<file path="config.mk">
export PLATFORM = asap7
export DESIGN_NAME = timer_ctrl
export DESIGN_NICKNAME = d
export VERILOG_FILES = /design/src/rtl/timer_pkg.sv /design/src/rtl/timer_prescaler.sv /design/src/rtl/timer_ctrl.sv
export SDC_FILE = /design/constraint.sdc
export NUM_CORES = 1
export LEC_CHECK = 0
export ABC_CLOCK_PERIOD_IN_PS = 220
export BUFFER_PORTS_ARGS = -buffer_cell BUFx2_ASAP7_75t_R
export CAP_MARGIN = 0
export CORE_UTILIZATION = 50
export CORNER = BC
export DETAILED_ROUTE_END_ITERATION = 6
export PLACE_DENSITY = 0.89
export SLEW_MARGIN = 20
export SYNTH_ARGS = -nofsm -noshare
export SYNTH_HDL_FRONTEND = slang
export SYNTH_SLANG_ARGS = --single-unit
</file>
<file path="constraint.sdc">
# times in ps, capacitances in fF
create_clock -name clk -period 220 [get_ports clk]
set_input_delay 44 -clock clk [delete_from_list [all_inputs] [get_ports clk]]
set_output_delay 44 -clock clk [all_outputs]
set_load 2 [all_outputs]
</file>
<file path="src/rtl/timer_pkg.sv">
// Shared timer definitions: FSM state encoding, TCR field positions,
// register reset values and the prescaler divide limit.
package timer_pkg;

  typedef enum logic [1:0] {
    ST_IDLE = 2'd0,
    ST_RUN  = 2'd1,
    ST_HALT = 2'd2
  } timer_state_e;

  localparam int TCR_TIMER_EN = 0;
  localparam int TCR_DIV_EN   = 1;
  localparam int TCR_DIV_LSB  = 8;
  localparam int TCR_DIV_MSB  = 11;

  // Only timer_en, div_en and div_val are implemented; everything else reads 0.
  localparam logic [31:0] TCR_MASK = 32'h0000_0F03;
  localparam logic [31:0] TCR_RST  = 32'h0000_0100;
  localparam logic [63:0] TCMP_RST = 64'hFFFF_FFFF_FFFF_FFFF;
  localparam logic [3:0]  DIV_MAX  = 4'd8;

  // Terminal count of the divider for a 2^n period.
  function automatic logic [7:0] div_mask(input logic [3:0] n);
    logic [8:0] full;
    full = (9'd1 << n) - 9'd1;
    return full[7:0];
  endfunction

endpackage

</file>
<file path="src/rtl/timer_prescaler.sv">
// Divider counter and tick generation: tick is high every cycle in bypass,
// otherwise once per 2^div_val counting cycles.
module timer_prescaler
  import timer_pkg::*;
(
  input  logic       clk,
  input  logic       rst,
  input  logic       clr,
  input  logic       run,
  input  logic       div_en,
  input  logic [3:0] div_val,
  output logic       tick
);

  logic [7:0] div_cnt;
  logic [7:0] mask;
  logic       tick_q;
  logic       bypass;

  assign mask   = div_mask(div_val);
  assign bypass = !div_en || (div_val == 4'd0);

  // The tick is registered so a full 2^N cycles elapse after a clear before
  // the first pulse; both counter and tick freeze whenever run is low.
  always_ff @(posedge clk) begin
    if (rst || clr) begin
      div_cnt <= 8'd0;
      tick_q  <= 1'b0;
    end else if (run) begin
      div_cnt <= (div_cnt == mask) ? 8'd0 : div_cnt + 8'd1;
      tick_q  <= (div_cnt == mask);
    end
  end

  assign tick = bypass || tick_q;

endmodule

</file>
<file path="src/rtl/timer_ctrl.sv">
// Timer control: TCR/TIER/TISR/TCMP registers, run FSM, compare interrupt.
// Define TIMER_HALT_EN to add the debug-halt state and its dbg_mode/halt_req inputs.
module timer_ctrl
  import timer_pkg::*;
(
  input  logic        clk,
  input  logic        rst,
  input  logic        tcr_wr_sel,
  input  logic        tier_wr_sel,
  input  logic        tisr_wr_sel,
  input  logic        tcmp0_wr_sel,
  input  logic        tcmp1_wr_sel,
  input  logic [31:0] wdata,
  input  logic        cnt_clr_req,
  input  logic [63:0] cnt,
`ifdef TIMER_HALT_EN
  input  logic        dbg_mode,
  input  logic        halt_req,
`endif
  output logic        cnt_en,
  output logic        count_clr,
  output logic [31:0] tcr_q,
  output logic [63:0] tcmp_q,
  output logic        tier_q,
  output logic        tisr_q,
  output logic        tim_int
);

  timer_state_e state, state_nxt;
  logic       timer_en;
  logic       div_en;
  logic [3:0] div_val;
  logic       tcr_acc;
  logic       halt_hold;
  logic       run_entry;
  logic       presc_clr;
  logic       tick;
  logic       tisr_set;

  assign timer_en = tcr_q[TCR_TIMER_EN];
  assign div_en   = tcr_q[TCR_DIV_EN];
  assign div_val  = tcr_q[TCR_DIV_MSB:TCR_DIV_LSB];
  assign tcr_acc  = tcr_wr_sel && (wdata[TCR_DIV_MSB:TCR_DIV_LSB] <= DIV_MAX);

`ifdef TIMER_HALT_EN
  assign halt_hold = dbg_mode && halt_req;
`else
  assign halt_hold = 1'b0;
`endif

  always_ff @(posedge clk) begin
    if (rst) state <= ST_IDLE;
    else     state <= state_nxt;
  end

  always_comb begin
    state_nxt = state;
    case (state)
      ST_IDLE: if (timer_en) state_nxt = ST_RUN;
      ST_RUN: begin
        if (!timer_en)     state_nxt = ST_IDLE;
        else if (halt_hold) state_nxt = ST_HALT;
      end
      ST_HALT: begin
        if (!timer_en)       state_nxt = ST_IDLE;
        else if (!halt_hold) state_nxt = ST_RUN;
      end
      default: state_nxt = ST_IDLE;
    endcase
  end

  // Gating on timer_en drops cnt_en as soon as the disabling write lands,
  // one cycle ahead of the state change.
  always_comb begin
    cnt_en = (state == ST_RUN) && timer_en && tick && !count_clr;
  end

  // Only a fresh start clears the divider; returning from HALT keeps its phase.
  assign run_entry = (state == ST_IDLE) && (state_nxt == ST_RUN);
  assign presc_clr = run_entry || tcr_acc || cnt_clr_req;

  timer_prescaler u_prescaler (
    .clk     (clk),
    .rst     (rst),
    .clr     (presc_clr),
    .run     (state == ST_RUN),
    .div_en  (div_en),
    .div_val (div_val),
    .tick    (tick)
  );

  // While running, only the enable bit may change so the divide setting stays stable.
  always_ff @(posedge clk) begin
    if (rst) begin
      tcr_q <= TCR_RST;
    end else if (tcr_acc) begin
      if (timer_en) tcr_q[TCR_TIMER_EN] <= wdata[TCR_TIMER_EN];
      else          tcr_q <= wdata & TCR_MASK;
    end
  end

  always_ff @(posedge clk) begin
    if (rst) begin
      count_clr <= 1'b0;
      tcmp_q    <= TCMP_RST;
      tier_q    <= 1'b0;
    end else begin
      count_clr <= cnt_clr_req;
      if (tcmp0_wr_sel) tcmp_q[31:0]  <= wdata;
      if (tcmp1_wr_sel) tcmp_q[63:32] <= wdata;
      if (tier_wr_sel)  tier_q        <= wdata[0];
    end
  end

  // A match in the same cycle as a W1C wins, so no event is lost.
  assign tisr_set = (cnt == tcmp_q);

  always_ff @(posedge clk) begin
    if (rst) tisr_q <= 1'b0;
    else     tisr_q <= tisr_set || (tisr_q && !(tisr_wr_sel && wdata[0]));
  end

  assign tim_int = tisr_q && tier_q;

endmodule
</file>
# == Word-level counts from Yosys, hierarchy flattened ==
# Index checks and enable logic that the tools add are counted.
# word_totals
register_bits,84
out_inout_bits,101
# classes
addsub,2
n_lt_le_gt_ge,1
n_eq_ne,5
shifts,1
muxes,5
bitwise_logic,1
n_reduce_logical,20
# ops
op,n
$eq A64 B64 Y1,1
$add A8 B1 Y8 const B,1
$eq A8 B8 Y1,1
$logic_and A1 B1 Y1,8
$mux W8,1
$shl A1 B4 Y8 const A,1
$sub A8 B1 Y8 const B,1
$logic_or A1 B1 Y1,6
$pmux W2 S3,1
$eq A2 B1 Y1 const B,2
$le A4 B4 Y1 const B,1
$logic_not A4 Y1,1
$mux W2,2
$logic_not A1 Y1,3
$eq A2 B2 Y1 const B,1
$logic_not A2 Y1,1
$reduce_and A2 Y1,1
$mux W1,1
$not A1 Y1,1

# == Logic depth before layout (Yosys ltp) ==
# Gate-level depths: netlist (run 1).
# depth
depth_word,7
depth_mapped,7
ltp_nobuf,6

# == Cells and area by module ==
# From an unflattened synthesis (run 1), not the netlist that was laid out.
# unflattened
cells_unflattened,605
area_unflattened_um2,70.786
# modules_own_cells
module,n_inst,cells_per_inst,area_each_um2,seq_area_each_um2
timer_ctrl,1,533,61.732,21.578
timer_prescaler,1,72,9.054,2.624

# == Worst setup path after synthesis (run 1) ==
# OpenSTA, ideal clock, no wires.
# synth_path
kind,register to register
startpoint,register u_prescaler.div_cnt[1]
endpoint,register u_prescaler.div_cnt[7]
arrival_ps,192.1
required_ps,205.1
path_slack_ps,13.0
stages_incl_launch_ff,7
n_path_buf,0
synth_period_minus_slack_ps,207.0
path_cell_list,DFFHQNx1 > OR3x2 > OR3x2 > OR2x6 > OR3x1 > XOR2x2 > AND2x4
# synth_via
elab_chain_len,2
# synth_rtl
item,line_no,rtl
"start, declared",timer_prescaler.sv:15,logic [7:0] div_cnt;
"start signal, assigned",timer_prescaler.sv:30,div_cnt <= (div_cnt == mask) ? 8'd0 : div_cnt + 8'd1;
$add A8 B1 Y8 or $eq A8 B8 Y1 (tied branches),timer_prescaler.sv:30,
$mux W8 (*),timer_prescaler.sv:30,
# Mark *: on every way between the ends. The rest lies on a longest branch, timed or not.
# A chain may end at the register's enable or synchronous reset.

# == Final worst setup path (run 1) ==
# layout_path
startpoint,register tcr_q[8]
endpoint,output cnt_en
# layout_via
elab_chain_len,5
# layout_rtl
item,line_no,rtl
"start, declared",timer_ctrl.sv:22,"output logic [31:0] tcr_q,"
"start signal, assigned by index",timer_ctrl.sv:97,if (timer_en) tcr_q[TCR_TIMER_EN] <= wdata[TCR_TIMER_EN];
"start signal, assigned",timer_ctrl.sv:98,else tcr_q <= wdata & TCR_MASK;
$logic_not A4 Y1,timer_prescaler.sv:21,assign bypass = !div_en || (div_val == 4'd0);
$logic_or A1 B1 Y1,timer_prescaler.sv:21,
$logic_or A1 B1 Y1,timer_prescaler.sv:35,assign tick = bypass || tick_q;
$logic_and A1 B1 Y1 (2 in a row),timer_ctrl.sv:75,cnt_en = (state == ST_RUN) && timer_en && tick && !count_clr;
"end, declared",timer_ctrl.sv:20,"output logic cnt_en,"
# No other way between the ends.

==> results of run 1 <==
worst reg2reg max path: cells and delay by family, from the launching register on:
family | cells | stage delay, ps
and+or+nand+nor | 4 | 116
xor gates and xnor gates | 1 | 21
AOI/OAI and AO/OA | 1 | 10
DFF | 1 | 50
stage by stage:
stage          hold WS (ps)  setup slack, ps
2_1_floorplan          46.7             13.0
3_3_place_gp           48.3             14.8
3_5_place_dp           48.9             12.3
4_1_cts                7.70            0.832
5_1_grt                6.50           0.0868
6_report               8.86             4.94
Yosys cell counts:
master	n	area, um2
XOR2x2_ASAP7_75t_R	3	0.481
INVx1_ASAP7_75t_R	113	4.94
AND3x2_ASAP7_75t_R	4	0.408
OAI21x1_ASAP7_75t_R	4	0.467
INVx2_ASAP7_75t_R	1	0.0583
DFFHQNx1_ASAP7_75t_R	83	24.2
OA21x2_ASAP7_75t_R	1	0.102
XNOR2x2_ASAP7_75t_R	49	7.86
OR4x1_ASAP7_75t_R	14	1.43
AOI21x1_ASAP7_75t_R	3	0.350
OAI22x1_ASAP7_75t_R	1	0.146
AND3x1_ASAP7_75t_R	1	0.0875
AO32x1_ASAP7_75t_R	1	0.117
TIELOx1_ASAP7_75t_R	1	0.0437
NOR2x1_ASAP7_75t_R	5	0.437
OR2x2_ASAP7_75t_R	1	0.0875
OR3x2_ASAP7_75t_R	2	0.204
OR5x1_ASAP7_75t_R	6	0.700
NOR3x1_ASAP7_75t_R	1	0.160
AO21x1_ASAP7_75t_R	73	6.39
XNOR2x1_ASAP7_75t_R	19	3.32
AND2x4_ASAP7_75t_R	1	0.146
BUFx6f_ASAP7_75t_R	3	0.437
BUFx2_ASAP7_75t_R	48	3.50
OR2x6_ASAP7_75t_R	1	0.175
AOI211x1_ASAP7_75t_R	2	0.350
OA211x2_ASAP7_75t_R	10	1.17
AND2x2_ASAP7_75t_R	8	0.700
NAND2x1_ASAP7_75t_R	132	11.5
OR3x1_ASAP7_75t_R	5	0.437
BUFx3_ASAP7_75t_R	2	0.175
AND4x1_ASAP7_75t_R	2	0.204
timing repair:
action                     4_1_cts  5_1_grt
setup buffers                    4        1
setup endpoints to repair        1        1
pin swaps                        0        1
gates resized for setup          3        0
hold endpoints to repair         0        0
worst paths after layout:
path | startpoint | end | cells after the start
max reg2reg | tcmp_q[32]$_SDFFE_PP1P_ | tisr_q$_SDFF_PP0_ | 6
min reg2reg | u_prescaler.tick_q$_SDFFE_PP0P_ | u_prescaler.tick_q$_SDFFE_PP0P_ | 2
min | cnt_clr_req | count_clr$_SDFF_PP0_ | 2
max | tcr_q[8]$_SDFFE_PP1P_ | cnt_en | 4
power by group through the flow:
stage | sequential (uW) | combinational (uW) | clock (uW)
detailed placement | 652 | 317 | 0
CTS | 629 | 325 | 426
global route | 630 | 339 | 443
global placement | 652 | 315 | 0
floorplan | 646 | 235 | 0
finish | 629 | 326 | 426
sequential cells by signal (all words and copies together) (netlist names):
signal               count
u_prescaler.div_cnt      8
tcmp_q                  64
count_clr                1
u_prescaler.tick_q       1
state                    1
tisr_q                   1
tcr_q                    6
tier_q                   1
logic make-up (layout without fill, tap and decap cells):
family | Yosys count | in the layout | share of synthesized area [%]
xor+xnor | 71 | 71 | 16.5
compound gates | 95 | 95 | 12.8
other cells | 1 | 26 | 0.0618
simple gates | 183 | 183 | 23.6
flops | 83 | 83 | 34.2
buf+inv | 167 | 327 | 12.9
metal layers:
| layer | share of wire (%) | up-vias | GRT usage (%) |
|---|---|---|---|
| M5 | 8.0 | 0 | 5.54 |
| M1 | - | 2111 | - |
| M3 | 44 | 442 | 19.2 |
| M4 | 13 | 141 | 4.66 |
| M2 | 35 | 2736 | 21.7 |
| M7 | 0 | - | 0 |
| M6 | 0 | 0 | 0 |
layout make-up:
| cell class | count | area share [%] |
|---|---|---|
| Tap cell | 86 | 2.88 |
| Sequential cell | 83 | 27.8 |
| Clock inverter | 2 | 0.167 |
| Timing Repair Buffer | 197 | 17.0 |
| Inverter | 114 | 5.73 |
| Clock buffer | 14 | 2.17 |
| Tie cell | 26 | 1.30 |
| Multi-Input combinational cell | 349 | 43.0 |
==> results.md, run 1 <==
Status:
- The run finished with clean final reports.

Power and ir drop:
- The power density over the cells is 15800 mW/mm2.
- The internal portion of the total power is 992 uW.
- The power share of the clock group is a little under a third.
- The analysis attributes to net switching a power of 389 uW.
- The total power draw is about 1400 uW.
- Summed over all cells, the static leakage comes to roughly 0.059 uW.
- The worst-case IR drop observed on VDD is 5.85 mV.
- Combinational cells account for 23.6% of the total power.
- The share of total power consumed by net switching is 28.2%.
- The sequential share of power is a little under half.

Finish:
- The final layout contains 884 nets.
- The library cell used most frequently in the layout, excluding fill and tap cells, is BUFx2_ASAP7_75t_R.
- The multi-input combinational cells in the finished layout cover a total of around 37 um2.
- Relative to the synthesized area, the layout overhead comes to 23.1%.
- Once layout is complete, the utilization of the core stands at 63.5%.
- The final instance area is 87.2 um2.
- The layout cell share with drive strength beyond 1 is about 38%.
- The top cell types in the final layout, fill and taps aside, are BUFx2_ASAP7_75t_R, NAND2x1_ASAP7_75t_R, INVx1_ASAP7_75t_R, DFFHQNx1_ASAP7_75t_R, AO21x1_ASAP7_75t_R.
- The antenna diode instance count is 0.
- The count of filler cells inserted in the layout is around 700.
- The post-route non-filler standard cell count is 871.
- Registers take ~24 um2.

Global route:
- The global routing usage summed across all routing layers is 10.3%.
- The global-route wire length before repair is 2510 um.
- Entering global routing, the biggest net connects 69 pins.
- Summed over all layers, the global routing overflow is 0.
- The via count of the first global-routing pass came to roughly 5100.

Detailed routing:
- In the routed design, unresolved DRC markers number 0.
- The wire length on M2 is 577 um.
- The M3 wire length is 724 um.
- After detailed routing, the average wire length per cell comes to 1.89 um.
- In the routed layout, each cell is associated on average with a via count of 6.23.
- The routed layout has roughly 5400 vias.
- The count of antenna-violating nets left after detailed routing is 0.
- The detailed-routing iteration count for the pre-antenna-repair pass is 2.
- The M4 wirelength from detailed routing is 209 um.
- The overall routed net length is 1640 um.
- The DRC violation total after the first TritonRoute iteration is 99.

Placed design:
- Input and output buffers added on the ports amount to 178.
- At the end of routability-driven placement, the weighted congestion stood at 0.582.
- The area of placed instances is 84.7 um2.
- In this run, placement finished with an instance count of between 800 and 900.
- The HPWL reported at the end of detailed placement is approximately 1300 um.

STA:
- Measured against its own limit, the worst slew margin works out to around 52%.
- Setup violations remaining at the end of the flow were counted as 0.
- Setup repair after global routing left no endpoint under its margin.
- The final-report max-slew violation count is 0.
- For the pin with the worst max-slew slack, the measured transition is between 150 and 200 ps.
- Of the available clock period, the critical path in the final layout requires 97.8%.
- Static timing analysis puts the maximum clock frequency at 4650 MHz.
- The worst clock skew is between 2 and 3 ps.
- The setup total negative slack is 0 ps.
- The routed design could run at a clock period as short as 215 ps.
- The number of hold-slack violations in the final timing report was 0.

Setup path:
- The peak fanout along the critical path is 2.
- The register-to-register path setup slack is between 10 and 15 ps.
- The combined buffer and inverter count along the critical path is 1.
- The highest cell delay on the worst timing path is about 44 ps.
- In this design, the critical path's most frequently occurring cell is AND4x1_ASAP7_75t_R.
- The signal on the critical path passes through AND4x1 > OR3x1 > AND4x1 > BUFx2.
- For this design, the slowest cell found on the critical path is DFFHQNx2_ASAP7_75t_R.
- The critical path is of the flop to output port type.
- The data required time at the worst endpoint is 176 ps.
- The worst setup path is launched from a flop.
- The capturing element type of the critical path is an output port.
- In this design, the largest share of critical-path delay is due to simple AND/OR/NAND/NOR gates.
- Data arrives at the worst endpoint at 171 ps.

Clocking:
- The clock reaches the later pin of the worst-skew pair after 48 ps.
- The number of hold buffers added after CTS was 0.
- The total number of H-tree levels is 3.
- The clock buffer count from CTS is 9.
- The clock-pin transition on the worst setup and hold timing paths is roughly 19 ps.
- The clock passes through at most 2 buffers.
- TritonCTS built the clock tree.
- The CTS sink count is between 80 and 90.
- The cell sitting at the root of the clock tree is a BUFx4_ASAP7_75t_R.

Worst hold path:
- The min-delay analysis places its worst path in the category primary input to flop.

Die:
- The die covers between 150 and 200 um2.
- The number of cell rows is 43.
- The die is between 10 and 15 um wide.
- The top-level port count is between 200 and 250.
- The standard cell core area is 137 um2.
- For this configuration, the core starts out at a cell density of between 50% and 60%.
- In this run the vertical extent of the chip is 13.9 um.

Synth:
- The post-synthesis cell count is 600.
- The post-synthesis instance area is just over 70 um2.
- Each instance of the synthesized netlist takes up on average 0.118 um2.
- In this run, synthesis produced a sequential element count of 83.
- The sequential area share after synthesis is ~34%.
- In this run, distinct cell masters in the synthesized netlist total 32.
- The total of warnings raised by yosys is 1.

Flow run:
- The tool flagged a number of max-cap violations equal to 0.
(Power assumes the default switching activity.)
==> inputs of run 2 (changes only) <==
- ABC_CLOCK_PERIOD_IN_PS: 220 -> 275
- SYNTH_HIERARCHICAL: unset -> 1
- SYNTH_MINIMUM_KEEP_SIZE: unset -> 0
- clock period: 220 -> 275 ps (I/O delays scaled with it)
==> run 2 against run 1 <==
  * Clock power shrank 29%
  * Clock skew down 0.46 ps
  * First-iteration DRC count fell by 27%
  * Register-to-register slack better by 44 ps
  * Critical path type unchanged
==> results.md, run 2 <==
Clocking:
- The maximum buffer depth of the clock tree is 2 (unchanged).
- The count of hold-fix buffers inserted at cts is 0 (unchanged).
- The clock buffer count from CTS is 9 (unchanged).
- The clock-pin transition on the worst setup and hold timing paths was 19 ps (about the same).
- The clock network latency to the later pin of the worst-skew pair came to 48 ps (about the same).
- The clock root buffer is BUFx4_ASAP7_75t_R.
- The number of cells upsized or downsized after cts is 0 (-3).
- The CTS sink count is 83 (unchanged).
- The total number of H-tree levels is 3 (unchanged).
- The post-CTS setup-driven buffer insertion count is 0 (-4).
- TritonCTS built the clock tree.

Setup path:
- The kind of start point of the critical path is a flop.
- The depth of the worst register-to-register path is 7 (+1).
- The setup path with the least slack is of type flop to output port.
- The worst endpoint data arrival time is 206 ps (+35 ps).
- The peak fanout along the critical path was 10 (+8).
- The signal on the critical path passes through INVx1 > OR2x6 > OA211x2 > INVx1 > AND4x1 > BUFx2.
- The data required time at the worst endpoint came to 220 ps (+44 ps).
- Counting stages on the worst path, the most repeated cell is INVx1_ASAP7_75t_R.
- The critical register-to-register path endpoint is u_prescaler/div_cnt[7]$_SDFFE_PP0P_.
- The launching element of the worst setup path is tcr_q[11]$_SDFFE_PP0P_.
- The highest cell delay on the worst timing path is 38 ps (-7 ps).
- The register-to-register path setup slack is 57 ps (+44 ps).
- The launch point of the worst reg-to-reg path is tcr_q[11]$_SDFFE_PP0P_.
- The capturing element type of the critical path is an output port.
- The cell with the largest stage delay on the worst path is DFFHQNx1_ASAP7_75t_R.

STA:
- Subtracting the final worst setup slack from the clock period gives approximately 260 ps.
- The worst hold slack was 19.6 ps (+10.7 ps).
- The total setup violations reported at the end of the flow was 0 (unchanged).
- The transition time at the pin with the least slew margin came to 105 ps (-49.5 ps).
- The final-report max-slew violation count came to 0 (unchanged).
- The worst clock skew is 2.11 ps (-0.462 ps).
- The timing-limited maximum frequency is about 3800 MHz.
- The number of hold-slack violations in the final timing report is 0 (unchanged).
- The tightest slew margin relative to the limit is 67.1% (+15 points).
- Setup repair after global routing left no endpoint under its margin.
- The fraction of the cycle the final worst path needs is 94.9%.
- The setup total negative slack is 0 ps (unchanged).

Status:
- The run finished with clean final reports.

Global route:
- The via count of the first global-routing pass is 5172 (+0.58%).
- After global routing, the most crowded layer is M2.
- The residual overflow from global routing is 0 (unchanged).
- The M3 capacity usage during global routing is 19.7% (+0.52 points).
- The global routing usage summed across all routing layers is 10.5% (+0.23 points).
- The M4 usage in global routing is 5.99% (+1.3 points).
- The pin count of the biggest net entering global routing is 49 (-29%).
- The routing usage on M2 was 20.8% (-0.95 points).
- The global-route wire length before repair is 2540 um (+1.3%).

Synth:
- The dominant synthesized flop cell is DFFHQNx1_ASAP7_75t_R.
- The fraction of synthesis flops using an asynchronous set or reset pin is 0% (unchanged).
- The number of distinct library cell variants in the gate-level netlist after synthesis is 28 (-13%).
- The total of warnings raised by yosys is 33 (+32).
- The sequential area share after synthesis was 34.2% (about the same).
- The biggest area contributor in the post-synthesis netlist is DFFHQNx1_ASAP7_75t_R.
- The total of flip-flops plus latches after synthesis is 83 (unchanged).
- By count the netlist is led by NAND2x1_ASAP7_75t_R, INVx1_ASAP7_75t_R, DFFHQNx1_ASAP7_75t_R, AO21x1_ASAP7_75t_R, XNOR2x2_ASAP7_75t_R.
- The post-synthesis cell count is 605 (+0.83%).
- The post-synthesis instance area is 70.8 um2 (about the same).
- The most common cell in the synthesized netlist is NAND2x1_ASAP7_75t_R.
- The proportion of netlist area held by the largest area contributor is 34.2% (about the same).
- After synthesis, the cell types taking the most area are DFFHQNx1_ASAP7_75t_R, NAND2x1_ASAP7_75t_R, XNOR2x2_ASAP7_75t_R.
- The per-instance average area after synthesis came to 0.117 um2 (-0.89%).

Finish:
- tcmp_q holds more flip-flops than any other register.
- The count of filler cells inserted in the layout is 755 (+7.1%).
- The number of nets in the layout is 878 (-0.68%).
- The antenna diode instance count is 0 (unchanged).
- The flip-flop count of the largest register after layout came to 64 (unchanged).
- Relative to the synthesized area, the layout overhead comes to 21.4%.
- Leaving out fill and tap cells, the most frequent cell in the layout is BUFx2_ASAP7_75t_R.
- In the layout the commonest cells are BUFx2_ASAP7_75t_R, NAND2x1_ASAP7_75t_R, INVx1_ASAP7_75t_R, DFFHQNx1_ASAP7_75t_R, AO21x1_ASAP7_75t_R.
- The largest registers in the layout are tcmp_q x64, u_prescaler/div_cnt x8, tcr_q x6.
- The area used by multi-input combinational logic came to 37.7 um2 (+0.51%).
- The layout cell share with drive strength beyond 1 is 36.5% (-1.4 points).
- The area taken by flip-flops and latches was 24.2 um2 (-0.18%).

Detailed routing:
- The detailed-routing iteration count for the pre-antenna-repair pass was 4 (+2).
- The via density per instance was 6.15 (-1.4%).
- The remaining design rule violation count is 0 (unchanged).
- The DRC violation total after the first TritonRoute iteration is 72 (-27%).
- The overall routed net length was 1650 um (+0.30%).
- The vias after detailed routing is 5318 (-2.1%).
- The count of antenna-violating nets left after detailed routing is 0 (unchanged).
- The average detailed-routed wire length per instance is 1.91 um (+1.0%).

Worst hold path:
- The path class of the tightest hold or removal check is primary input to flop.
- The endpoint of the worst hold path is count_clr$_SDFF_PP0_.
- In this run the most critical hold path is launched from cnt_clr_req.
- The number of instances on the worst hold path is 2 (unchanged).

Power and ir drop:
- The leakage dissipation is 0.0573 uW (-2.3%).
- The worst IR drop on VDD is 4.13 mV (-29%).
- The power density over the cells is 12400 mW/mm2 (-21%).

Flow run:
- The count of maximum capacitance violations came to 0 (unchanged).

Die:
- The initial core utilization is 51.6% (about the same).
- The number of cell rows is 43 (unchanged).
- The die span in x is 13.9 um (about the same).
- The die boundary height is 13.9 um (about the same).
- The total die area is 193 um2 (about the same).
- The top-level port count is 205 (unchanged).
- The standard cell core area is 137 um2 (unchanged).

Placed design:
- The HPWL reported at the end of detailed placement is 1360 um (+4.5%).
- The global placement routability congestion is 0.575 (-1.3%).
- The count of port buffers added during placement is 178 (unchanged).
==> run 2: final cells by class <==
cell class                      instances  share of cell area [%]
Multi-Input combinational cell        355                    43.8
Sequential cell                        83                    28.2
Timing Repair Buffer                  184                    15.8
Inverter                              115                    5.85
Tap cell                               86                    2.92
Clock buffer                           16                    2.05
Tie cell                               26                    1.32
==> run 2: power breakdown <==
part / switching, uW / leakage [uW] / internal, uW
clock network: 154 / 0.00135 / 146
logic: 122 / 0.0443 / 141
registers: 27.1 / 0.0116 / 477
total: 304 / 0.0573 / 764
==> run 2: critical path, delay by kind of cell (launching register included) <==
family	cells	cell delay, ps
AND/OR/NAND/NOR	2	49
buffers and inverters	3	49
AO/OA/AOI/OAI	1	22
flip-flops	1	38
==> run 2: through the flow <==
| step | std cells | setup WS [ps] | util [%] | area (um2) | total power [uW] |
|---|---|---|---|---|---|
| after floorplan | 630 | 63.5 | - | 71.9 | 712 |
| after global placement | 849 | 58.7 | 61.3 | 84.2 | 781 |
| after detailed placement | 849 | 56.4 | 61.3 | 84.2 | 783 |
| after CTS | 865 | 12.5 | 62.6 | 85.9 | 1070 |
| after global routing | 865 | 6.23 | 62.6 | 85.9 | 1090 |
| final | 865 | 13.9 | 62.6 | 85.9 | 1070 |
==> run 2: worst max path at each step <==
stage                     depth (start not counted)                             endpoint
after floorplan                                   8  u_prescaler/div_cnt[0]$_SDFFE_PP0P_
after global placement                            7  u_prescaler/div_cnt[7]$_SDFFE_PP0P_
after detailed placement                          7  u_prescaler/div_cnt[7]$_SDFFE_PP0P_
after CTS                                         6                               cnt_en
after global routing                              6                               cnt_en
final                                             6                               cnt_en
==> run 2: cells by family after synthesis <==
logic type                Yosys count  share of synthesized area, %
DFF                                83                          34.2
and+or+nand+nor                   192                          24.9
buffers and inverters             166                          12.5
other                               1                        0.0618
AOI/OAI and AO/OA                  95                          12.6
xor gates and xnor gates           68                          15.7
==> run 2: metal layers <==
layer	wire [um]	part of all wire, %	vias up
M7	0	0	-
M6	0	0	0
M5	142	8.6	0
M4	220	13	149
M3	737	45	408
M2	549	33	2650
M1	-	-	2111
==> inputs of run 3 (changes only) <==
- BUFFER_PORTS_ARGS: -buffer_cell BUFx2_ASAP7_75t_R -> -buffer_cell BUFx4_ASAP7_75t_R
- CTS_BUF_LIST: unset -> BUFx16f_ASAP7_75t_R
==> run 3 against run 2 <==
  * Combinational power up 13%
  * Sequential share of layout area down 2.0 points
  * Cell area up 7.7%
  * Total power up 22%
  * Wire length up 5.2%
  * Cell count down 0.23%
  * Setup slack better by 11 ps
  * Register-to-register slack worse by 4 ps
  * Sequential power up 1%
  * Sequential cell count unchanged
  * First-iteration DRC count up 49%
==> results.md, run 3 (synthesized netlist as in run 2, its figures left out) <==
Status:
- The run finished with clean final reports.

Clocking:
- The clock network latency to the later pin of the worst-skew pair is 38 ps (-10 ps).
- The CTS sink count is 83 (unchanged).
- The number of cells upsized or downsized after cts came to 0 (unchanged).
- TritonCTS built the clock tree.
- The count of hold-fix buffers inserted at cts was 0 (unchanged).
- The clock-pin transition on the worst setup and hold timing paths is 9 ps (-10 ps).
- The clock root buffer is BUFx16f_ASAP7_75t_R.
- The clock buffer count from CTS was 9 (unchanged).
- The total number of H-tree levels is 3 (unchanged).
- The post-CTS setup-driven buffer insertion count came to 0 (unchanged).
- The maximum buffer depth of the clock tree is 2 (unchanged).

STA:
- The worst clock skew is 3.57 ps (+1.46 ps).
- The fraction of the cycle the final worst path needs is 91.0% (-4.0 points).
- The transition time at the pin with the least slew margin is 108 ps (+3.19 ps).
- The number of hold-slack violations in the final timing report is 0 (unchanged).
- The final-report max-slew violation count is 0 (unchanged).
- The setup total negative slack is 0 ps (unchanged).
- Setup repair after global routing left no endpoint under its margin.
- The time the final worst path needs with I/O delays and setup was 250 ps (-10.9 ps).
- The timing-limited maximum frequency is 4000 MHz (+4.3%).
- The final critical-path setup slack is 24.8 ps (+10.9 ps).
- The tightest slew margin relative to the limit is 66.1% (-1.0 points).
- The total setup violations reported at the end of the flow came to 0 (unchanged).

Finish:
- The library cell used most frequently in the layout, excluding fill and tap cells, is BUFx4_ASAP7_75t_R.
- The layout cell share with drive strength beyond 1 is 36.3% (-0.16 points).
- The final instance area is 92.5 um2 (+7.7%).
- In the final layout, the registers with the most flip-flops are tcmp_q x64, u_prescaler/div_cnt x8, tcr_q x6.
- In the layout the commonest cells are BUFx4_ASAP7_75t_R, NAND2x1_ASAP7_75t_R, INVx1_ASAP7_75t_R, DFFHQNx1_ASAP7_75t_R, AO21x1_ASAP7_75t_R.
- The number of nets in the layout came to 878 (unchanged).
- The register bank with the most flops is tcmp_q.
- The post-route non-filler standard cell count came to 863 (-0.23%).
- The flip-flop count of the largest register after layout was 64 (unchanged).
- The antenna diode instance count came to 0 (unchanged).
- Relative to the synthesized area, the layout overhead comes to 30.7%.

Die:
- The number of cell rows is 43 (unchanged).
- The standard cell core area is 137 um2 (unchanged).
- The initial core utilization is 51.6% (unchanged).
- The total die area is 193 um2 (unchanged).
- The die boundary height is 13.9 um (unchanged).
- The top-level port count is 205 (unchanged).
- The die span in x is 13.9 um (unchanged).

Detailed routing:
- The DRC violation total after the first TritonRoute iteration was 107 (+49%).
- The via density per instance is 6.20 (+0.80%).
- The overall routed net length is 1740 um (+5.2%).
- The detailed-routing iteration count for the pre-antenna-repair pass is 4 (unchanged).
- The vias after detailed routing is 5348 (+0.56%).
- The average detailed-routed wire length per instance is 2.01 um (+5.5%).
- The count of antenna-violating nets left after detailed routing is 0 (unchanged).
- The remaining design rule violation count is 0 (unchanged).

Power and ir drop:
- The power density over the cells is 14000 mW/mm2 (+13%).
- The worst IR drop on VDD was 6.08 mV (+47%).
- The total power draw was 1300 uW (+22%).
- The leakage dissipation came to 0.0670 uW (+17%).

Placed design:
- The HPWL reported at the end of detailed placement was 1430 um (+5.5%).
- The worst slack at placement was 54.4 ps (-2.00 ps).
- The count of port buffers added during placement is 178 (unchanged).
- The global placement routability congestion came to 0.574 (-0.12%).
- The area of placed instances is 89.3 um2 (+6.2%).
- The number of placed instances, taps included was 849 (unchanged).

Setup path:
- Among all stages on the critical path, the largest delay is contributed by DFFHQNx1_ASAP7_75t_R.
- The critical path is of the flop to output port type.
- The worst setup path is captured at an output port.
- The peak fanout along the critical path is 10 (unchanged).
- In this design, the largest share of critical-path delay is due to buffers and inverters.
- The combined buffer and inverter count along the critical path came to 3 (unchanged).
- The critical path goes through INVx1 > OR2x6 > OA211x2 > INVx1 > AND4x1 > BUFx4.
- The register-to-register path setup slack was 53 ps (-4 ps).
- The kind of start point of the critical path is a flop.
- Among the stages of the critical path, the cell type that occurs most often is INVx1_ASAP7_75t_R.
- The data required time at the worst endpoint is 220 ps (about the same).
- The highest cell delay on the worst timing path is 35 ps (-3 ps).
- The worst endpoint data arrival time came to 195 ps (-11 ps).

Global route:
- The via count of the first global-routing pass is 5483 (+6.0%).
- The global routing usage summed across all routing layers is 11.1% (+0.60 points).
- The pin count of the biggest net entering global routing is 38 (-22%).
- The residual overflow from global routing came to 0 (unchanged).
- The global-route wire length before repair is 2690 um (+5.7%).

Flow run:
- The count of maximum capacitance violations is 0 (unchanged).

Worst hold path:
- The type of the tightest min-delay check is primary input to flop.
-- run 3: cell type report --
type | count | area, um2
clock buffers | 9 | 2.89
clock inverters | 5 | 0.292
fillers | 685 | 44.8
inverters | 115 | 5.03
multi-input cells | 355 | 37.7
flip-flops and latches | 83 | 24.2
well taps | 86 | 2.51
tie cells | 26 | 1.14
repair buffers | 184 | 18.8
-- run 3: metrics by stage --
stage	hold WS, ps	util (%)
after floorplan	43.2	-
after global placement	44.7	65.1
after detailed placement	45.1	65.1
after CTS	37.2	67.4
after global routing	35.4	67.4
final	38.3	67.4
-- run 3: worst paths after layout --
kind                     startpoint                                  end  cells after the start
min reg2reg   tcr_q[8]$_SDFFE_PP1P_                tcr_q[8]$_SDFFE_PP1P_                      2
min                     cnt_clr_req                 count_clr$_SDFF_PP0_                      2
max reg2reg  tcr_q[11]$_SDFFE_PP0P_  u_prescaler/div_cnt[7]$_SDFFE_PP0P_                      7
max          tcr_q[11]$_SDFFE_PP0P_                               cnt_en                      6
-- run 3: where the power goes --
part           internal, uW  switching (uW)
Sequential              482            27.6
Clock                   302             189
Combinational           175             124
Total                   959             340
-- run 3: metal layers --
layer / up-vias / global-route usage [%] / wire length (um)
M1: 2112 / - / -
M2: 2672 / 21.3 / 570
M3: 406 / 21.6 / 805
M4: 158 / 5.35 / 201
M5: 0 / 6.89 / 157
M6: 0 / 0 / 0
M7: - / 0 / 0
